`src/rtl/serial_tx.sv`:
```
// Parallel-in, serial-out frame transmitter: one start bit (0), DATA_W payload bits
// LSB first, one stop bit (1); every bit is held for CLKS_PER_BIT clock cycles.
module serial_tx #(
    parameter int DATA_W       = 8,
    parameter int CLKS_PER_BIT = 4
) (
    input  logic              clk,
    input  logic              clrn,
    input  logic [DATA_W-1:0] din,
    input  logic              valid,
    output logic              ready,
    output logic              txd,
    output logic              busy,
    output logic              done
);

    localparam int CW = (CLKS_PER_BIT > 1) ? $clog2(CLKS_PER_BIT) : 1;
    localparam int BW = (DATA_W > 1) ? $clog2(DATA_W) : 1;
    localparam logic [CW-1:0] CNT_LAST = CW'(CLKS_PER_BIT - 1);
    localparam logic [CW-1:0] CNT_PRE  = (CLKS_PER_BIT > 1) ? CW'(CLKS_PER_BIT - 2) : '0;
    localparam logic [BW-1:0] BIT_LAST = BW'(DATA_W - 1);

    typedef enum logic [1:0] {IDLE, START, DATA, STOP} state_t;

    state_t            state_q;
    logic [CW-1:0]     cnt_q;
    logic [BW-1:0]     bit_q;
    logic [DATA_W-1:0] shreg_q;
    logic              ready_q, txd_q, busy_q, done_q;

    always_ff @(posedge clk) begin
        if (!clrn) begin
            state_q <= IDLE;
            cnt_q   <= '0;
            bit_q   <= '0;
            shreg_q <= '0;
            ready_q <= 1'b0;
            txd_q   <= 1'b1;
            busy_q  <= 1'b0;
            done_q  <= 1'b0;
        end else begin
            case (state_q)
                IDLE: begin
                    txd_q  <= 1'b1;
                    busy_q <= 1'b0;
                    done_q <= 1'b0;
                    cnt_q  <= '0;
                    bit_q  <= '0;
                    // ready_q is low on the first edge out of reset, so nothing is taken then
                    if (ready_q && valid) begin
                        shreg_q <= din;
                        state_q <= START;
                        ready_q <= 1'b0;
                        busy_q  <= 1'b1;
                        txd_q   <= 1'b0;
                    end else begin
                        ready_q <= 1'b1;
                    end
                end
                START: begin
                    if (cnt_q == CNT_LAST) begin
                        cnt_q   <= '0;
                        bit_q   <= '0;
                        state_q <= DATA;
                        txd_q   <= shreg_q[0];
                        shreg_q <= shreg_q >> 1;
                    end else begin
                        cnt_q <= cnt_q + CW'(1);
                    end
                end
                DATA: begin
                    if (cnt_q == CNT_LAST) begin
                        cnt_q <= '0;
                        if (bit_q == BIT_LAST) begin
                            state_q <= STOP;
                            txd_q   <= 1'b1;
                            // a one-cycle stop bit is itself the last cycle
                            if (CLKS_PER_BIT == 1) done_q <= 1'b1;
                        end else begin
                            bit_q   <= bit_q + BW'(1);
                            txd_q   <= shreg_q[0];
                            shreg_q <= shreg_q >> 1;
                        end
                    end else begin
                        cnt_q <= cnt_q + CW'(1);
                    end
                end
                STOP: begin
                    if (cnt_q == CNT_LAST) begin
                        cnt_q   <= '0;
                        state_q <= IDLE;
                        busy_q  <= 1'b0;
                        done_q  <= 1'b0;
                        ready_q <= 1'b1;
                        txd_q   <= 1'b1;
                    end else begin
                        cnt_q <= cnt_q + CW'(1);
                        if (cnt_q == CNT_PRE) done_q <= 1'b1;
                    end
                end
                default: begin
                    state_q <= IDLE;
                    cnt_q   <= '0;
                    ready_q <= 1'b0;
                    txd_q   <= 1'b1;
                    busy_q  <= 1'b0;
                    done_q  <= 1'b0;
                end
            endcase
        end
    end

    assign ready = ready_q;
    assign txd   = txd_q;
    assign busy  = busy_q;
    assign done  = done_q;

endmodule

```
`config.mk`:
```
export PLATFORM = asap7
export DESIGN_NAME = serial_tx
export DESIGN_NICKNAME = d
export VERILOG_FILES = /design/src/rtl/serial_tx.sv
export SDC_FILE = /design/constraint.sdc
export NUM_CORES = 1
export LEC_CHECK = 0
export BUFFER_PORTS_ARGS = -buffer_cell BUFx4_ASAP7_75t_R
export CAP_MARGIN = 5
export CORE_MARGIN = 3
export CORE_UTILIZATION = 50
export CORNER = BC
export CTS_BUF_LIST = BUFx4_ASAP7_75t_R
export DETAILED_ROUTE_END_ITERATION = 8
export GPL_TIMING_DRIVEN = 0
export PLACE_DENSITY = 0.71
export SYNTH_ARGS = -nofsm -noshare
export SYNTH_HDL_FRONTEND = slang
export SYNTH_SLANG_ARGS = --single-unit
export TNS_END_PERCENT = 50
```
`constraint.sdc`:
```
# times in ps, capacitances in fF
create_clock -name clk -period 200 [get_ports clk]
set_clock_uncertainty 20 [all_clocks]
set_input_delay 40 -clock clk [delete_from_list [all_inputs] [get_ports clk]]
set_output_delay 40 -clock clk [all_outputs]
set_load 0.5 [all_outputs]
```
## Word level (Yosys, flattened, before mapping)

Index checks and enable logic that the tools add are counted.

| operators by class | value |
|---|---|
| add/subtract/negate cells | 2 |
| equality and inequality tests | 13 |
| mux-type cells | 30 |
| reductions and logical operators | 11 |

Operator list:

| kind | count |
|---|---|
| 2-to-1 mux 8 bit | 4 |
| one-hot mux 8 bit (3 select lines) | 1 |
| 2-to-1 mux 2 bit | 6 |
| != test 2 bit, second input constant | 6 |
| AND reduction 5 bit | 2 |
| 2-to-1 mux 1 bit | 9 |
| 2-to-1 mux 3 bit | 3 |
| one-hot mux 3 bit (3 select lines) | 1 |
| equality test 2 bit, second input constant | 4 |
| one-hot mux 2 bit (4 select lines) | 1 |
| one-hot mux 1 bit (2 select lines) | 3 |
| one-hot mux 1 bit (4 select lines) | 1 |
| one-hot mux 2 bit (2 select lines) | 1 |
| AND reduction 2 bit | 2 |
| AND reduction 4 bit | 1 |
| adder 3 x 1 -> 3 bit, second input constant | 1 |
| equality test 3 bit, second input constant | 1 |
| != test 3 bit, second input constant | 1 |
| AND reduction 3 bit | 1 |
| nonzero test 3 bit | 1 |
| OR reduction 3 bit | 1 |
| adder 2 x 1 -> 2 bit, second input constant | 1 |
| equality test 2 x 1 -> 1 bit, second input constant | 1 |
| zero test 2 bit | 1 |
| 2 further kinds | 2 |

| storage, ports and cells | value |
|---|---|
| bits in registers | 19 |
| bits of input ports | 11 |
| output and inout port bits | 4 |
| word-level logic and storage cells | 64 |

## Depth between registers and ports, before layout

Gate-level depths: netlist of run 1.

| depth | value |
|---|---|
| depth in word-level cells | 4 |
| mapped depth | 6 |
| depth with buffers taken out | 4 |

## Worst setup path before layout of run 1

No wires, ideal clock.

| path | value |
|---|---|
| kind | register -> register |
| start | reg bit_q[0] |
| end | reg shreg_q[5] |
| setup time | 10.1 ps |
| data arrival time | 146.6 ps |
| required time | 169.9 ps |
| setup slack | 23.3 ps |
| cell stages (with the launch flop) | 6 |
| buffers on the path | 1 |
| period minus slack after synthesis | 176.7 ps |
| cells stage by stage | DFFHQNx1 -> OR3x1 -> AO21x2 -> BUFx6f -> AO21x1 -> OA211x2 |

| between the ends | value |
|---|---|
| word-level cells in the longest chain between the ends | 3 |

Ends and longest elaborated chain:

| what | line | RTL |
|---|---|---|
| start: declaration | 27 | `logic [BW-1:0] bit_q;` |
| start signal: assignment | 80 | `bit_q <= bit_q + BW'(1);` |
| equality test 3 bit | 74 | `if (bit_q == BIT_LAST) begin` |
| != test 2 bit (no source line) | - |  |
| AND reduction 5 bit (no source line) | - |  |
| end signal: assignment | 51 | `shreg_q <= din;` |
| end signal: assignment | 66 | `shreg_q <= shreg_q >> 1;` |
| end signal: assignment | 82 | `shreg_q <= shreg_q >> 1;` |
| end: declaration | 28 | `logic [DATA_W-1:0] shreg_q;` |

Every way passes these cells.
A chain may end at the register's enable or synchronous reset.

## Worst setup path after layout of run 1

| path | value |
|---|---|
| start | reg bit_q[0] |
| end | reg shreg_q[6] |

The elaborated chain is that of the path after synthesis.

==> flow_results.org, run 1 <==
** Clocking
- H-tree depth :: 1
- Buffer cell driving the clock tree root :: BUFx4_ASAP7_75t_R
- In this run, post-CTS repair resized a total of 0 instances.
- Number of sinks on the clock net :: 19
- Reg clk slew, reported paths :: 16 ps
- Buffer count from post-CTS setup fixing :: 0
- The number of clock buffers added by TritonCTS is 3.
- At the later pin of the worst-skew pair, clock insertion delay measures 39 ps.
- The number of hold buffers added after CTS was 0.
- CTS tree :: done
- Maximum root-to-sink buffer count :: 2

** Critical path
- Critical-path maximum fanout :: 10
- Capture point of the worst path :: shreg_q[6]
- Data on the critical path is required at its endpoint by 212 ps.
- The endpoint identified for the worst register-to-register timing path is shreg_q[6].
- Worst setup path class :: reg2reg
- The startpoint identified for the worst register-to-register timing path is bit_q[0].
- At the worst endpoint, the arrival time is 193 ps.
- The worst register-to-register path has a setup slack of 19 ps.
- Counting cells, the worst reg-to-reg path comes to 5.
- Critical Path Source :: bit_q[0]
- STA classifies the critical path endpoint as a register.
- The worst setup path is launched from a register.

** Route
- Wires add up to 283 um.
- M3 wire length :: 119 um
- After detailed routing, the number of vias per cell comes to 6.23.
- Post-detailed-route wirelength per cell :: 1.61 um
- Detailed router's first-iteration violation count :: 29
- Detailed routing inserted a total of 1097 vias.
- The routed design uses 28 um of M4 wire.
- DRC Markers :: 0
- Number of iterations in the first detailed-routing pass :: 2
- Once detail routing completed, the nets flagged for antenna violations numbered 0.
- For this block, wires on M2 add up to 115 um.

** Synth
- Leading post-synthesis cells by cell area :: DFFHQNx1_ASAP7_75t_R 37%, AO21x1_ASAP7_75t_R 10%, OA211x2_ASAP7_75t_R 8.5%, AND2x2_ASAP7_75t_R 5.2%, INVx1_ASAP7_75t_R 5.2%
- Counting flops and latches in the post-synthesis netlist gives 19.
- When the netlist entered floorplanning its net count stood at 131.
- Fraction of post-synthesis cell area in the top cell type by area :: 0.366
- The synthesized netlist occupies a cell area of 15.1 um^2.
- Synthesis handed over a netlist of 120 instances.
- Proportion of synthesized chip area in sequential cells :: 0.366
- The number of different library cells used by synthesis comes to 26.
- The largest total area in the synthesized netlist belongs to DFFHQNx1_ASAP7_75t_R.
- Synth warnings :: 1
- Each instance of the synthesized netlist takes up on average 0.126 um^2.

** Global routing
- Across every metal layer, demand over resource in global routing totals 0.0259.
- The via count of the first global-routing pass came to 997.
- Maximum number of pins on one net before global-route repair :: 11
- Summed over all layers, the global routing overflow is 0.
- Wire length of the first global-routing pass :: 459 um

** Layout
- Proportion of layout cells with a drive suffix above 1 :: 0.413
- For this run, the post-layout net count is 150.
- Relative area change from synthesis to final layout :: 19.5%
- For this run, the number of standard cells in the final layout without fillers is 176.
- The repair_antennas step left the layout with diodes totalling 0.

** STA
- Post-layout min period :: 181 ps
- The final count of pins violating max slew is 0.
- Unrepaired setup endpoints after global routing :: false
- For the pin with the worst max-slew slack, the measured transition is 43.0 ps.
- Part of the cycle the worst path needs :: 0.907
- The final count of hold timing violations is 0.
- Setup violations remaining at the end of the flow were counted as 0.
- Headroom to the max-slew limit came out at 0.866.
- Maximum clock rate :: 5510 MHz
- Setup total negative slack :: 0 ps

** Job
- Across the run, the number of max-cap violations was 0.

** Pwr
- The worst-case IR drop observed on VDD is 7760 uV.
- Power spread over the standard cell area amounts to 17600 nW/um^2.
- LEAKAGE :: 11.6 nW

** Place
- Port buffering added 14 buffers.
- Placed insts :: 172
- The congestion estimate from routability-driven global placement came to 0.485.
- Detailed placement finished with a half-perimeter wire length of 215 um.

** Floorplan
- The floorplan has 19 rows.
- X dimension of the die :: 11.5 um
- Boundary Pins :: 15
- Floorplan die area :: 132 um^2
- The total area inside the core boundary comes to 28.0 um^2.
- The initial utilization of the core area, before any placement, comes to 0.540.
- Die height :: 11.5 um

** Worst hold path
- The worst hold path passes through 3 cells.
- The tightest min-delay check is of the in2reg type.

** Status
- The run finished with clean final reports.
==> worst min-delay path by stage <==
stage             start         end
2_1_floorplan  bit_q[2]    bit_q[2]
3_3_place_gp   bit_q[2]    bit_q[2]
3_5_place_dp   bit_q[2]    bit_q[2]
4_1_cts            clrn       ready
5_1_grt          din[7]  shreg_q[7]
6_report           clrn       ready
==> cell usage after synthesis (all sizes together) <==
master	n
AND2	9
AND3	5
AND4	2
AO21	19
AO22	1
AO31	1
AO32	1
AOI21	2
AOI211	3
AOI221	1
BUF	7
DFFHQN	19
INV	18
NAND2	4
NOR2	4
OA21	6
OA211	11
OR2	1
OR3	3
OR4	1
XNOR2	1
XOR2	1
==> stage by stage <==
stage                     power, mW   util  hold slack (ps)  setup slack (ps)  area, um^2
after floorplan               0.214      -             17.0              23.3        15.1
after global placement        0.230  0.631             18.9              14.7        17.7
after detailed placement      0.230  0.631             19.2              15.0        17.7
after CTS                     0.320  0.646             9.46              19.4        18.1
after global routing          0.326  0.646             9.56              12.2        18.1
final                         0.318  0.646             9.32              18.7        18.1
==> critical path: stages (launching register included) <==
cell and delay, ps:
DFFHQNx1_ASAP7_75t_R 46, OR3x1_ASAP7_75t_R 31, AO21x2_ASAP7_75t_R 23, BUFx6f_ASAP7_75t_R 17
NAND2x2_ASAP7_75t_R 14, OA211x2_ASAP7_75t_R 22
==> registers in the layout (all words and copies together) (netlist names) <==
register  count
busy          1
done          1
txd           1
cnt_q         2
ready         1
state_q       2
bit_q         3
shreg_q       8
==> layout by cell type (no fill, tap or decap), types with 2 or more instances in the layout <==
master                synthesis  final
NAND2x1_ASAP7_75t_R           3      3
BUFx2_ASAP7_75t_R             2      2
AND3x1_ASAP7_75t_R            5      5
AOI21x1_ASAP7_75t_R           2      2
BUFx6f_ASAP7_75t_R            4      4
AO21x1_ASAP7_75t_R           18     18
OA211x2_ASAP7_75t_R          11     11
INVx1_ASAP7_75t_R            18     18
OR3x1_ASAP7_75t_R             3      3
AND4x1_ASAP7_75t_R            2      2
DFFHQNx1_ASAP7_75t_R         19     19
OA21x2_ASAP7_75t_R            6      6
AND2x2_ASAP7_75t_R            9      9
AOI211x1_ASAP7_75t_R          3      3
BUFx4_ASAP7_75t_R             0     18
NOR2x1_ASAP7_75t_R            4      4
==> logic make-up after synthesis <==
kind of cell    share of synthesized area
flops                               0.366
buf+inv                             0.106
compound gates                      0.332
simple gates                        0.175
xor+xnor                           0.0212
==> cell type report <==
type,count,area [um^2]
fill,159,9.91
sequential,19,5.54
buffer,7,0.816
multi-input combinational,76,7.98
timing repair buffer,14,1.43
inverter,18,0.787
tap,38,1.11
clock buffer,4,0.408
==> per-layer routing <==
layer / part of all wire / GRT usage / up-vias
M7: 0 / 0 / -
M6: 0 / 0 / 0
M5: 0.067 / 0.0143 / 0
M4: 0.099 / 0.0109 / 13
M3: 0.42 / 0.0439 / 64
M2: 0.41 / 0.0586 / 571
M1: - / - / 449
==> report_power, final <==
part | leakage, nW | switching (mW) | internal [mW]
clock network | 0.304 | 0.0450 | 0.0478
logic | 8.27 | 0.0287 | 0.0377
registers | 3.07 | 0.00405 | 0.154
(Power assumes the default switching activity.)
==> run 2, diff against run 1 <==
--- a/config.mk
+++ b/config.mk
@@ -7,6 +7,7 @@
 export LEC_CHECK = 0
 export BUFFER_PORTS_ARGS = -buffer_cell BUFx4_ASAP7_75t_R
 export CAP_MARGIN = 5
+export CORE_ASPECT_RATIO = 1.25
 export CORE_MARGIN = 3
 export CORE_UTILIZATION = 50
 export CORNER = BC
==> run 2 against run 1 <==
Effect of this change:
- via count increased by 1.3%
- register-to-register slack got worse by 2 ps
- combinational power increased by 1%
- global-route usage increased by 0.19 points
- cell count increased by 2.3%
- final area increased by 0.65%
==> flow_results.org, run 2 (same netlist as run 1, synthesis figures left out) <==
** Layout
- Number of diodes added for antenna fixing :: 0 (unchanged)
- The final cell utilization of the core came to 0.660 (was 0.646).
- Biggest registers after layout :: shreg_q: 8 flops, bit_q: 3 flops (unchanged)
- Top library cells by usage in the layout, fill and taps aside: 19 x DFFHQNx1_ASAP7_75t_R, 18 x INVx1_ASAP7_75t_R, 18 x AO21x1_ASAP7_75t_R, 18 x BUFx4_ASAP7_75t_R, 11 x OA211x2_ASAP7_75t_R (unchanged).
- The number of fillers in the final layout is 163 (was 159).
- Proportion of layout cells with a drive suffix above 1 :: 0.413 (unchanged)
- Number of non-filler instances in the completed layout :: 180 (was 176)
- Relative area change from synthesis to final layout :: 20.3% (was 19.5%)
- The number of nets at the end of the flow is 150 (unchanged).
- The flip-flop count of the largest register, all copies and words added came to 8 (unchanged).
- Commonest non-fill, non-tap cell in the layout :: DFFHQNx1_ASAP7_75t_R (unchanged)
- The register ranked first by flip-flop count is shreg_q (unchanged).

** Floorplan
- The width of the die is 10.9 um (was 11.5 um).
- The die span in y was 12.1 um (was 11.5 um).
- The top-level port count is 15 (unchanged).
- The effective utilization at floorplan was 0.549 (was 0.540).
- Core Area :: 27.6 um^2 (was 28.0 um^2)
- Floorplan die area :: 133 um^2 (was 132 um^2)
- The total number of placement rows is 21 (was 19).

** Global routing
- Maximum number of pins on one net before global-route repair :: 11 (unchanged)
- The via count of the first global-routing pass is 1090 (was 997).
- The overall fraction of global-route tracks in use was 0.0278 (was 0.0259).
- Final global-route overflow total :: 0 (unchanged)
- Wire length of the first global-routing pass :: 494 um (was 459 um)

** Critical path
- The dominant delay contributor by cell family on the critical path is flip-flops (unchanged).
- The type of destination of the critical path was a register (unchanged).
- The critical-path maximum fanout is 10 (unchanged).
- Required time at the worst-slack endpoint :: 211 ps (was 212 ps)
- Crit path buffers/inverters :: 1 (unchanged)
- Crit-path max cell delay :: 47 ps (was 46 ps)
- The worst endpoint data arrival time came to 195 ps (was 193 ps).
- The sort of element at the start of the critical path was a register (unchanged).
- The kind of critical path is reg2reg (unchanged).
- Slowest stage cell on the critical path :: DFFHQNx1_ASAP7_75t_R (unchanged)
- Cell-by-cell trace of the critical path: OR3x1, AO21x2, BUFx6f, NAND2x2, OA211x2 (unchanged).

** Clocking
- The clock sink total is 19 (unchanged).
- Reg clk slew, reported paths :: 16 ps (about the same)
- The number of instances resized during post-cts repair is 0 (unchanged).
- Maximum root-to-sink buffer count :: 2 (unchanged)
- Total CTS buffers :: 3 (unchanged)
- Clock latency of the later-clocked register in the worst-skew pair :: 38 ps (was 39 ps)
- H-tree depth :: 1 (unchanged)
- The clock tree from TritonCTS is done (unchanged).
- The post-cts hold buffer count came to 0 (unchanged).
- Buffer cell driving the clock tree root :: BUFx4_ASAP7_75t_R (unchanged)
- Buffer count from post-CTS setup fixing :: 0 (unchanged)

** Pwr
- LEAKAGE :: 11.6 nW (unchanged)
- The peak ir drop on the vdd network came to 8380 uV (was 7760 uV).
- Switch Pwr :: 78.3 uW (was 77.7 uW)
- The cell area power density was 17500 nW/um^2 (was 17600 nW/um^2).
- Portion of total power attributed to the clock network :: 0.292 (about the same)
- Fraction of power consumed by combinational cells :: 0.211 (was 0.209)
- The switching fraction of total power was 0.246 (was 0.245).
- The part of the power in registers was 0.498 (was 0.499).
- Cell internal power dissipation :: 240 uW (about the same)

** STA
- Maximum clock rate :: 5450 MHz (was 5510 MHz)
- The worst slack on hold paths came to 10.7 ps (was 9.32 ps).
- Part of the cycle the worst path needs :: 0.918 (was 0.907)
- Setup total negative slack :: 0 ps (unchanged)
- Slew HR :: 0.872 (was 0.866)
- Final Hold Vio Count :: 0 (unchanged)
- Actual slew at the worst max-slew pin :: 41.1 ps (was 43.0 ps)
- Post-layout min period :: 184 ps (was 181 ps)
- The final count of pins violating max slew came to 0 (unchanged).
- Unrepaired setup endpoints after global routing :: false (unchanged)
- The number of setup violations in the final report came to 0 (unchanged).

** Route
- Final wirelength :: 295 um (was 283 um)
- DRC Markers :: 0 (unchanged)
- The number of optimization iterations in the first detailed-route pass came to 2 (unchanged).
- The via count normalized by instance count came to 6.17 (was 6.23).
- The average wire length per cell after detail routing is 1.64 um (was 1.61 um).
- Detailed router's first-iteration violation count :: 50 (was 29)
- The count of antenna-violating nets left after detailed routing was 0 (unchanged).
- Vias post-DR :: 1111 (was 1097)

** Worst hold path
- The path class of the lowest-slack min-delay path was in2reg (unchanged).

** Place
- Placed insts :: 176 (was 172)
- Port Buf Inserts :: 14 (unchanged)
- The routability congestion estimate from global placement is 0.499 (was 0.485).
- The post-DP HPWL came to 230 um (was 215 um).

** Status
- Run status :: finished, final reports clean (unchanged)

** Job
- The max-capacitance violation count is 0 (unchanged).
run 2: cell counts in the layout (fill, tap and decap cells not counted):
Identical to the previous run, type by type.
run 2: power groups by stage:
stage	Combinational, mW	Clock, mW	Sequential [mW]
2_1_floorplan	0.0513	0	0.163
3_3_place_gp	0.0666	0	0.163
3_5_place_dp	0.0673	0	0.163
4_1_cts	0.0676	0.0930	0.158
5_1_grt	0.0706	0.0977	0.159
6_report	0.0671	0.0929	0.158
run 2: final cells by class:
class / count / area [um^2] / area share
repair buffers: 14 / 1.43 / 0.0786
well taps: 42 / 1.22 / 0.0674
plain buffers: 7 / 0.816 / 0.0449
flip-flops and latches: 19 / 5.54 / 0.305
inverters: 18 / 0.787 / 0.0433
multi-input cells: 76 / 7.98 / 0.439
clock buffers: 4 / 0.408 / 0.0225
run 2: path summary, 6_finish.rpt:
check / start / endpoint / slack (ps) / cells after the start
worst max register to register: bit_q[0] / shreg_q[1] / 16 / 5
worst min-delay path: valid / busy / 11 / 3
worst min register to register: bit_q[2] / bit_q[2] / 18 / 1
worst max-delay path: bit_q[0] / shreg_q[1] / 16 / 5
run 2: metrics by stage:
step                      worst slack [ps]  area [um^2]  total power, mW
final                                 16.4         18.2            0.318
after floorplan                       23.3         15.1            0.214
after global placement                15.6         17.8            0.230
after global routing                  10.9         18.2            0.327
after CTS                             17.8         18.2            0.319
after detailed placement              13.8         17.8            0.231
run 2: worst reg2reg max path, stage delays in order, from the launching register on:
cell	delay, ps
DFFHQNx1_ASAP7_75t_R	47
OR3x1_ASAP7_75t_R	31
AO21x2_ASAP7_75t_R	23
BUFx6f_ASAP7_75t_R	17
NAND2x2_ASAP7_75t_R	16
OA211x2_ASAP7_75t_R	23
run 2: layer usage:
layer,vias up,wire [um],track usage
M4,13,15,0.0104
M5,0,13,0.0102
M1,449,-,-
M3,42,148,0.0574
M7,-,0,0
M2,607,116,0.0563
M6,0,0,0
==> run 3, diff against run 2 <==
--- a/config.mk
+++ b/config.mk
@@ -5,6 +5,7 @@
 export SDC_FILE = /design/constraint.sdc
 export NUM_CORES = 1
 export LEC_CHECK = 0
+export ABC_AREA = 1
 export BUFFER_PORTS_ARGS = -buffer_cell BUFx4_ASAP7_75t_R
 export CAP_MARGIN = 5
 export CORE_ASPECT_RATIO = 1.25
==> run 3 against run 2 <==
Effect of this change:
- sequential share of layout area shrank 3.7 points
- cell count grew 11%
- flip-flop and latch count is the same
==> flow_results.org, run 3 <==
** Route
- The detailed-route wire length came to 273 um (was 295 um).
- DR vias/cell :: 5.25 (was 6.17)
- DRC Markers :: 0 (unchanged)
- Number of iterations in the first detailed-routing pass :: 2 (unchanged)
- The number of design-rule violations left by the first detailed-router iteration was 10 (was 50).
- Post-detailed-route wirelength per cell :: 1.37 um (was 1.64 um)
- Vias post-DR :: 1049 (was 1111)
- Final ANT Viol Nets :: 0 (unchanged)

** Critical path
- Required time at the worst-slack endpoint :: 211 ps (about the same)
- Arrival time of data at the critical path endpoint :: 206 ps (was 195 ps)
- The number of buffer and inverter instances along the worst setup path was 1 (unchanged).
- Worst setup path class :: reg2reg (unchanged)
- Critical-path maximum fanout :: 10 (unchanged)
- Among the stages of the critical path, the cell type that occurs most often is NAND2x2_ASAP7_75t_R.
- Cell-by-cell trace of the critical path: AND2x4, NAND2x2, NAND2x2, NAND2x2, BUFx12f, OAI21x1, NOR2x2 (was OR3x1, AO21x2, BUFx6f, NAND2x2, OA211x2).
- The slowest stage cell on the critical path was DFFHQNx2_ASAP7_75t_R (was DFFHQNx1_ASAP7_75t_R).
- Launch point of the worst reg-to-reg path :: state_q[0] (was bit_q[0])
- Critical Path Source :: state_q[0] (was bit_q[0])
- Startpoint types :: register (unchanged)
- CP top delay family :: simple AND/OR/NAND/NOR gates (was flip-flops)
- Nature of the critical path endpoint :: register (unchanged)
- Crit-path max cell delay :: 58 ps (was 47 ps)

** STA
- The worst slack on hold paths is 6.00 ps (was 10.7 ps).
- The pin slew with the least headroom to its limit came to 53.0 ps (was 41.1 ps).
- Slew HR :: 0.834 (was 0.872)
- The timing-limited maximum frequency is 5130 MHz (was 5450 MHz).
- Part of the cycle the worst path needs :: 0.975 (was 0.918)
- Post-layout min period :: 195 ps (was 184 ps)
- Final max-slew violation count :: 0 (unchanged)
- Setup WS post-layout :: 5.10 ps (was 16.4 ps)
- Final setup vio count :: 0 (unchanged)
- Final Hold Vio Count :: 0 (unchanged)

** Clocking
- The clock sink total is 19 (unchanged).
- The clock-pin transition on the worst setup and hold timing paths was 17 ps (was 16 ps).
- Clock latency of the later-clocked register in the worst-skew pair :: 39 ps (was 38 ps)
- The maximum clock path buffer count is 2 (unchanged).
- The cell chosen for the clock root is BUFx4_ASAP7_75t_R (unchanged).
- H-tree depth :: 1 (unchanged)
- The clock buffer count from CTS was 3 (unchanged).
- The clock tree from TritonCTS is done (unchanged).

** Layout
- Biggest registers after layout: shreg_q: 8 flops, bit_q: 3 flops (unchanged).
- The fraction of layout cells with a size suffix above 1 came to 0.377 (was 0.413).
- Top library cells by usage in the layout, fill and taps aside :: 19 x OAI21x1_ASAP7_75t_R, 18 x NAND2x1_ASAP7_75t_R, 18 x DFFHQNx1_ASAP7_75t_R, 18 x BUFx4_ASAP7_75t_R, 14 x INVx1_ASAP7_75t_R (was 19 x DFFHQNx1_ASAP7_75t_R, 18 x INVx1_ASAP7_75t_R, 18 x AO21x1_ASAP7_75t_R, 18 x BUFx4_ASAP7_75t_R, 11 x OA211x2_ASAP7_75t_R)
- Relative area change from synthesis to final layout :: 21.6% (was 20.3%)
- The commonest non-fill, non-tap cell in the layout is OAI21x1_ASAP7_75t_R (was DFFHQNx1_ASAP7_75t_R).
- Largest register by flop count :: shreg_q (unchanged)
- The non-filler instance count after layout was 200 (was 180).
- Nets@finish :: 166 (was 150)
- Number of diodes added for antenna fixing :: 0 (unchanged)
- The flip-flop count of the largest register, all copies and words added came to 8 (unchanged).

** Floorplan
- Die height :: 12.5 um (was 12.1 um)
- The core region area was 32.2 um^2 (was 27.6 um^2).
- The area enclosed by the die boundary is 141 um^2 (was 133 um^2).
- The width of the die is 11.2 um (was 10.9 um).
- The total number of placement rows came to 23 (was 21).
- The effective utilization at floorplan is 0.529 (was 0.549).
- The top-level port count was 15 (unchanged).

** Global routing
- Maximum number of pins on one net before global-route repair :: 11 (unchanged)
- The global route total overflow is 0 (unchanged).
- The wire length of the first global-routing pass is 460 um (was 494 um).
- The overall fraction of global-route tracks in use came to 0.0254 (was 0.0278).
- Number of global-route vias before repair :: 1037 (was 1090)

** Synth
- Fraction of synthesis flops using an asynchronous set or reset pin :: 0 (unchanged)
- The count of warnings emitted by yosys was 1 (unchanged).
- The part of the Yosys area used for sequential elements was 0.325 (was 0.366).
- The distinct cell type count of the synthesized netlist was 24 (was 26).
- Post-synth top cells :: 19 x DFFHQNx1_ASAP7_75t_R, 19 x NAND2x1_ASAP7_75t_R, 19 x OAI21x1_ASAP7_75t_R, 14 x INVx1_ASAP7_75t_R (was 19 x DFFHQNx1_ASAP7_75t_R, 18 x AO21x1_ASAP7_75t_R, 18 x INVx1_ASAP7_75t_R, 11 x OA211x2_ASAP7_75t_R, 9 x AND2x2_ASAP7_75t_R)
- Number of nets produced by synthesis :: 142 (was 131)
- Netlist area before placement :: 17.0 um^2 (was 15.1 um^2)
- Fraction of post-synthesis cell area in the top cell type by area :: 0.325 (was 0.366)
- The average size of a mapped cell was 0.130 um^2 (was 0.126 um^2).
- Leading post-synthesis cells by cell area: DFFHQNx1_ASAP7_75t_R 33%, OAI21x1_ASAP7_75t_R 13%, NAND2x1_ASAP7_75t_R 9.8%, NOR2x2_ASAP7_75t_R 6.0%, AOI21x1_ASAP7_75t_R 4.8% (was DFFHQNx1_ASAP7_75t_R 37%, AO21x1_ASAP7_75t_R 10%, OA211x2_ASAP7_75t_R 8.5%, AND2x2_ASAP7_75t_R 5.2%, INVx1_ASAP7_75t_R 5.2%).
- FF+latch count, synth :: 19 (unchanged)
- The largest area contributor in the netlist was DFFHQNx1_ASAP7_75t_R (unchanged).
- The most instantiated flip-flop cell in the synthesis netlist is DFFHQNx1_ASAP7_75t_R (unchanged).
- Cell count after synthesis :: 131 (was 120)

** Place
- Port Buf Inserts :: 14 (unchanged)
- The number of placed instances with taps included came to 191 (was 176).
- Post-place setup slack :: -12.0 ps (was 13.8 ps)
- The routability congestion estimate from global placement is 0.462 (was 0.499).
- Half-perimeter wire length after placement :: 229 um (was 230 um)

** Pwr
- LEAKAGE :: 13.5 nW (was 11.6 nW)
- The overall power consumption is 424 uW (was 318 uW).
- The peak ir drop on the vdd network is 9200 uV (was 8380 uV).
- The cell area power density came to 20500 nW/um^2 (was 17500 nW/um^2).

** Worst hold path
- Worst hold path class :: in2reg (unchanged)
- Hold path start :: clrn (was valid)

** Status
- Run status: finished, final reports clean (unchanged).

** Job
- Number of violations of the max-capacitance limit :: 0 (unchanged)
[run 3: report_power, final]
part / switching (mW) / internal, mW / total [mW] / leakage, nW
sequential: 0.0118 / 0.163 / 0.175 / 3.11
combinational: 0.0835 / 0.0729 / 0.156 / 10.1
clock: 0.0453 / 0.0479 / 0.0932 / 0.304
total: 0.141 / 0.284 / 0.424 / 13.5
[run 3: worst paths after layout]
kind / to / slack (ps) / cells past startpoint
min reg2reg: bit_q[2] / 22 / 1
max reg2reg: shreg_q[6] / 5 / 7
min: txd / 6 / 3
max: shreg_q[6] / 5 / 7
[run 3: metal layers]
| layer | wire length, um | share of wire | track usage | up-vias |
|---|---|---|---|---|
| M4 | 28 | 0.10 | 0.0155 | 12 |
| M5 | 19 | 0.070 | 0.0134 | 0 |
| M3 | 132 | 0.48 | 0.0484 | 34 |
| M7 | 0 | 0 | 0 | - |
| M6 | 0 | 0 | 0 | 0 |
| M1 | - | - | - | 460 |
| M2 | 93 | 0.34 | 0.0476 | 543 |
[run 3: metrics by stage]
step                cell area, um^2  TNS (ps)  utilization
detailed placement             19.8     -73.0        0.615
global placement               19.8     -57.9        0.615
global route                   20.7    -0.419        0.644
CTS                            20.3         0        0.631
floorplan                      17.0         0            -
finish                         20.7         0        0.644
[run 3: timing repair]
item | CTS | global route
endpoints found under the setup margin | 7 | 5
setup buffers | 1 | 4
pin swaps | 1 | 4
resized for setup | 1 | 1
hold buffers | 0 | 0
[run 3: logic make-up (layout without fill, tap and decap cells)]
kind of cell	Yosys count	after routing	synth area share
AOI/OAI and AO/OA	33	33	0.224
DFF	19	19	0.325
and+or+nand+nor	58	58	0.359
buffers and inverters	20	43	0.0821
xor gates and xnor gates	1	1	0.00941
[run 3: tightest hold or removal path: stages]
cell and delay, ps:
BUFx4_ASAP7_75t_R 17, OAI21x1_ASAP7_75t_R 5, OA21x2_ASAP7_75t_R 16
[run 3: area by class of cell]
| type | count | area [um^2] |
|---|---|---|
| buffer | 5 | 0.714 |
| fill | 178 | 11.5 |
| inverter | 15 | 0.685 |
| clock buffer | 4 | 0.408 |
| timing repair buffer | 19 | 1.87 |
| sequential | 19 | 5.55 |
| tap | 46 | 1.34 |
| multi-input combinational | 92 | 10.2 |
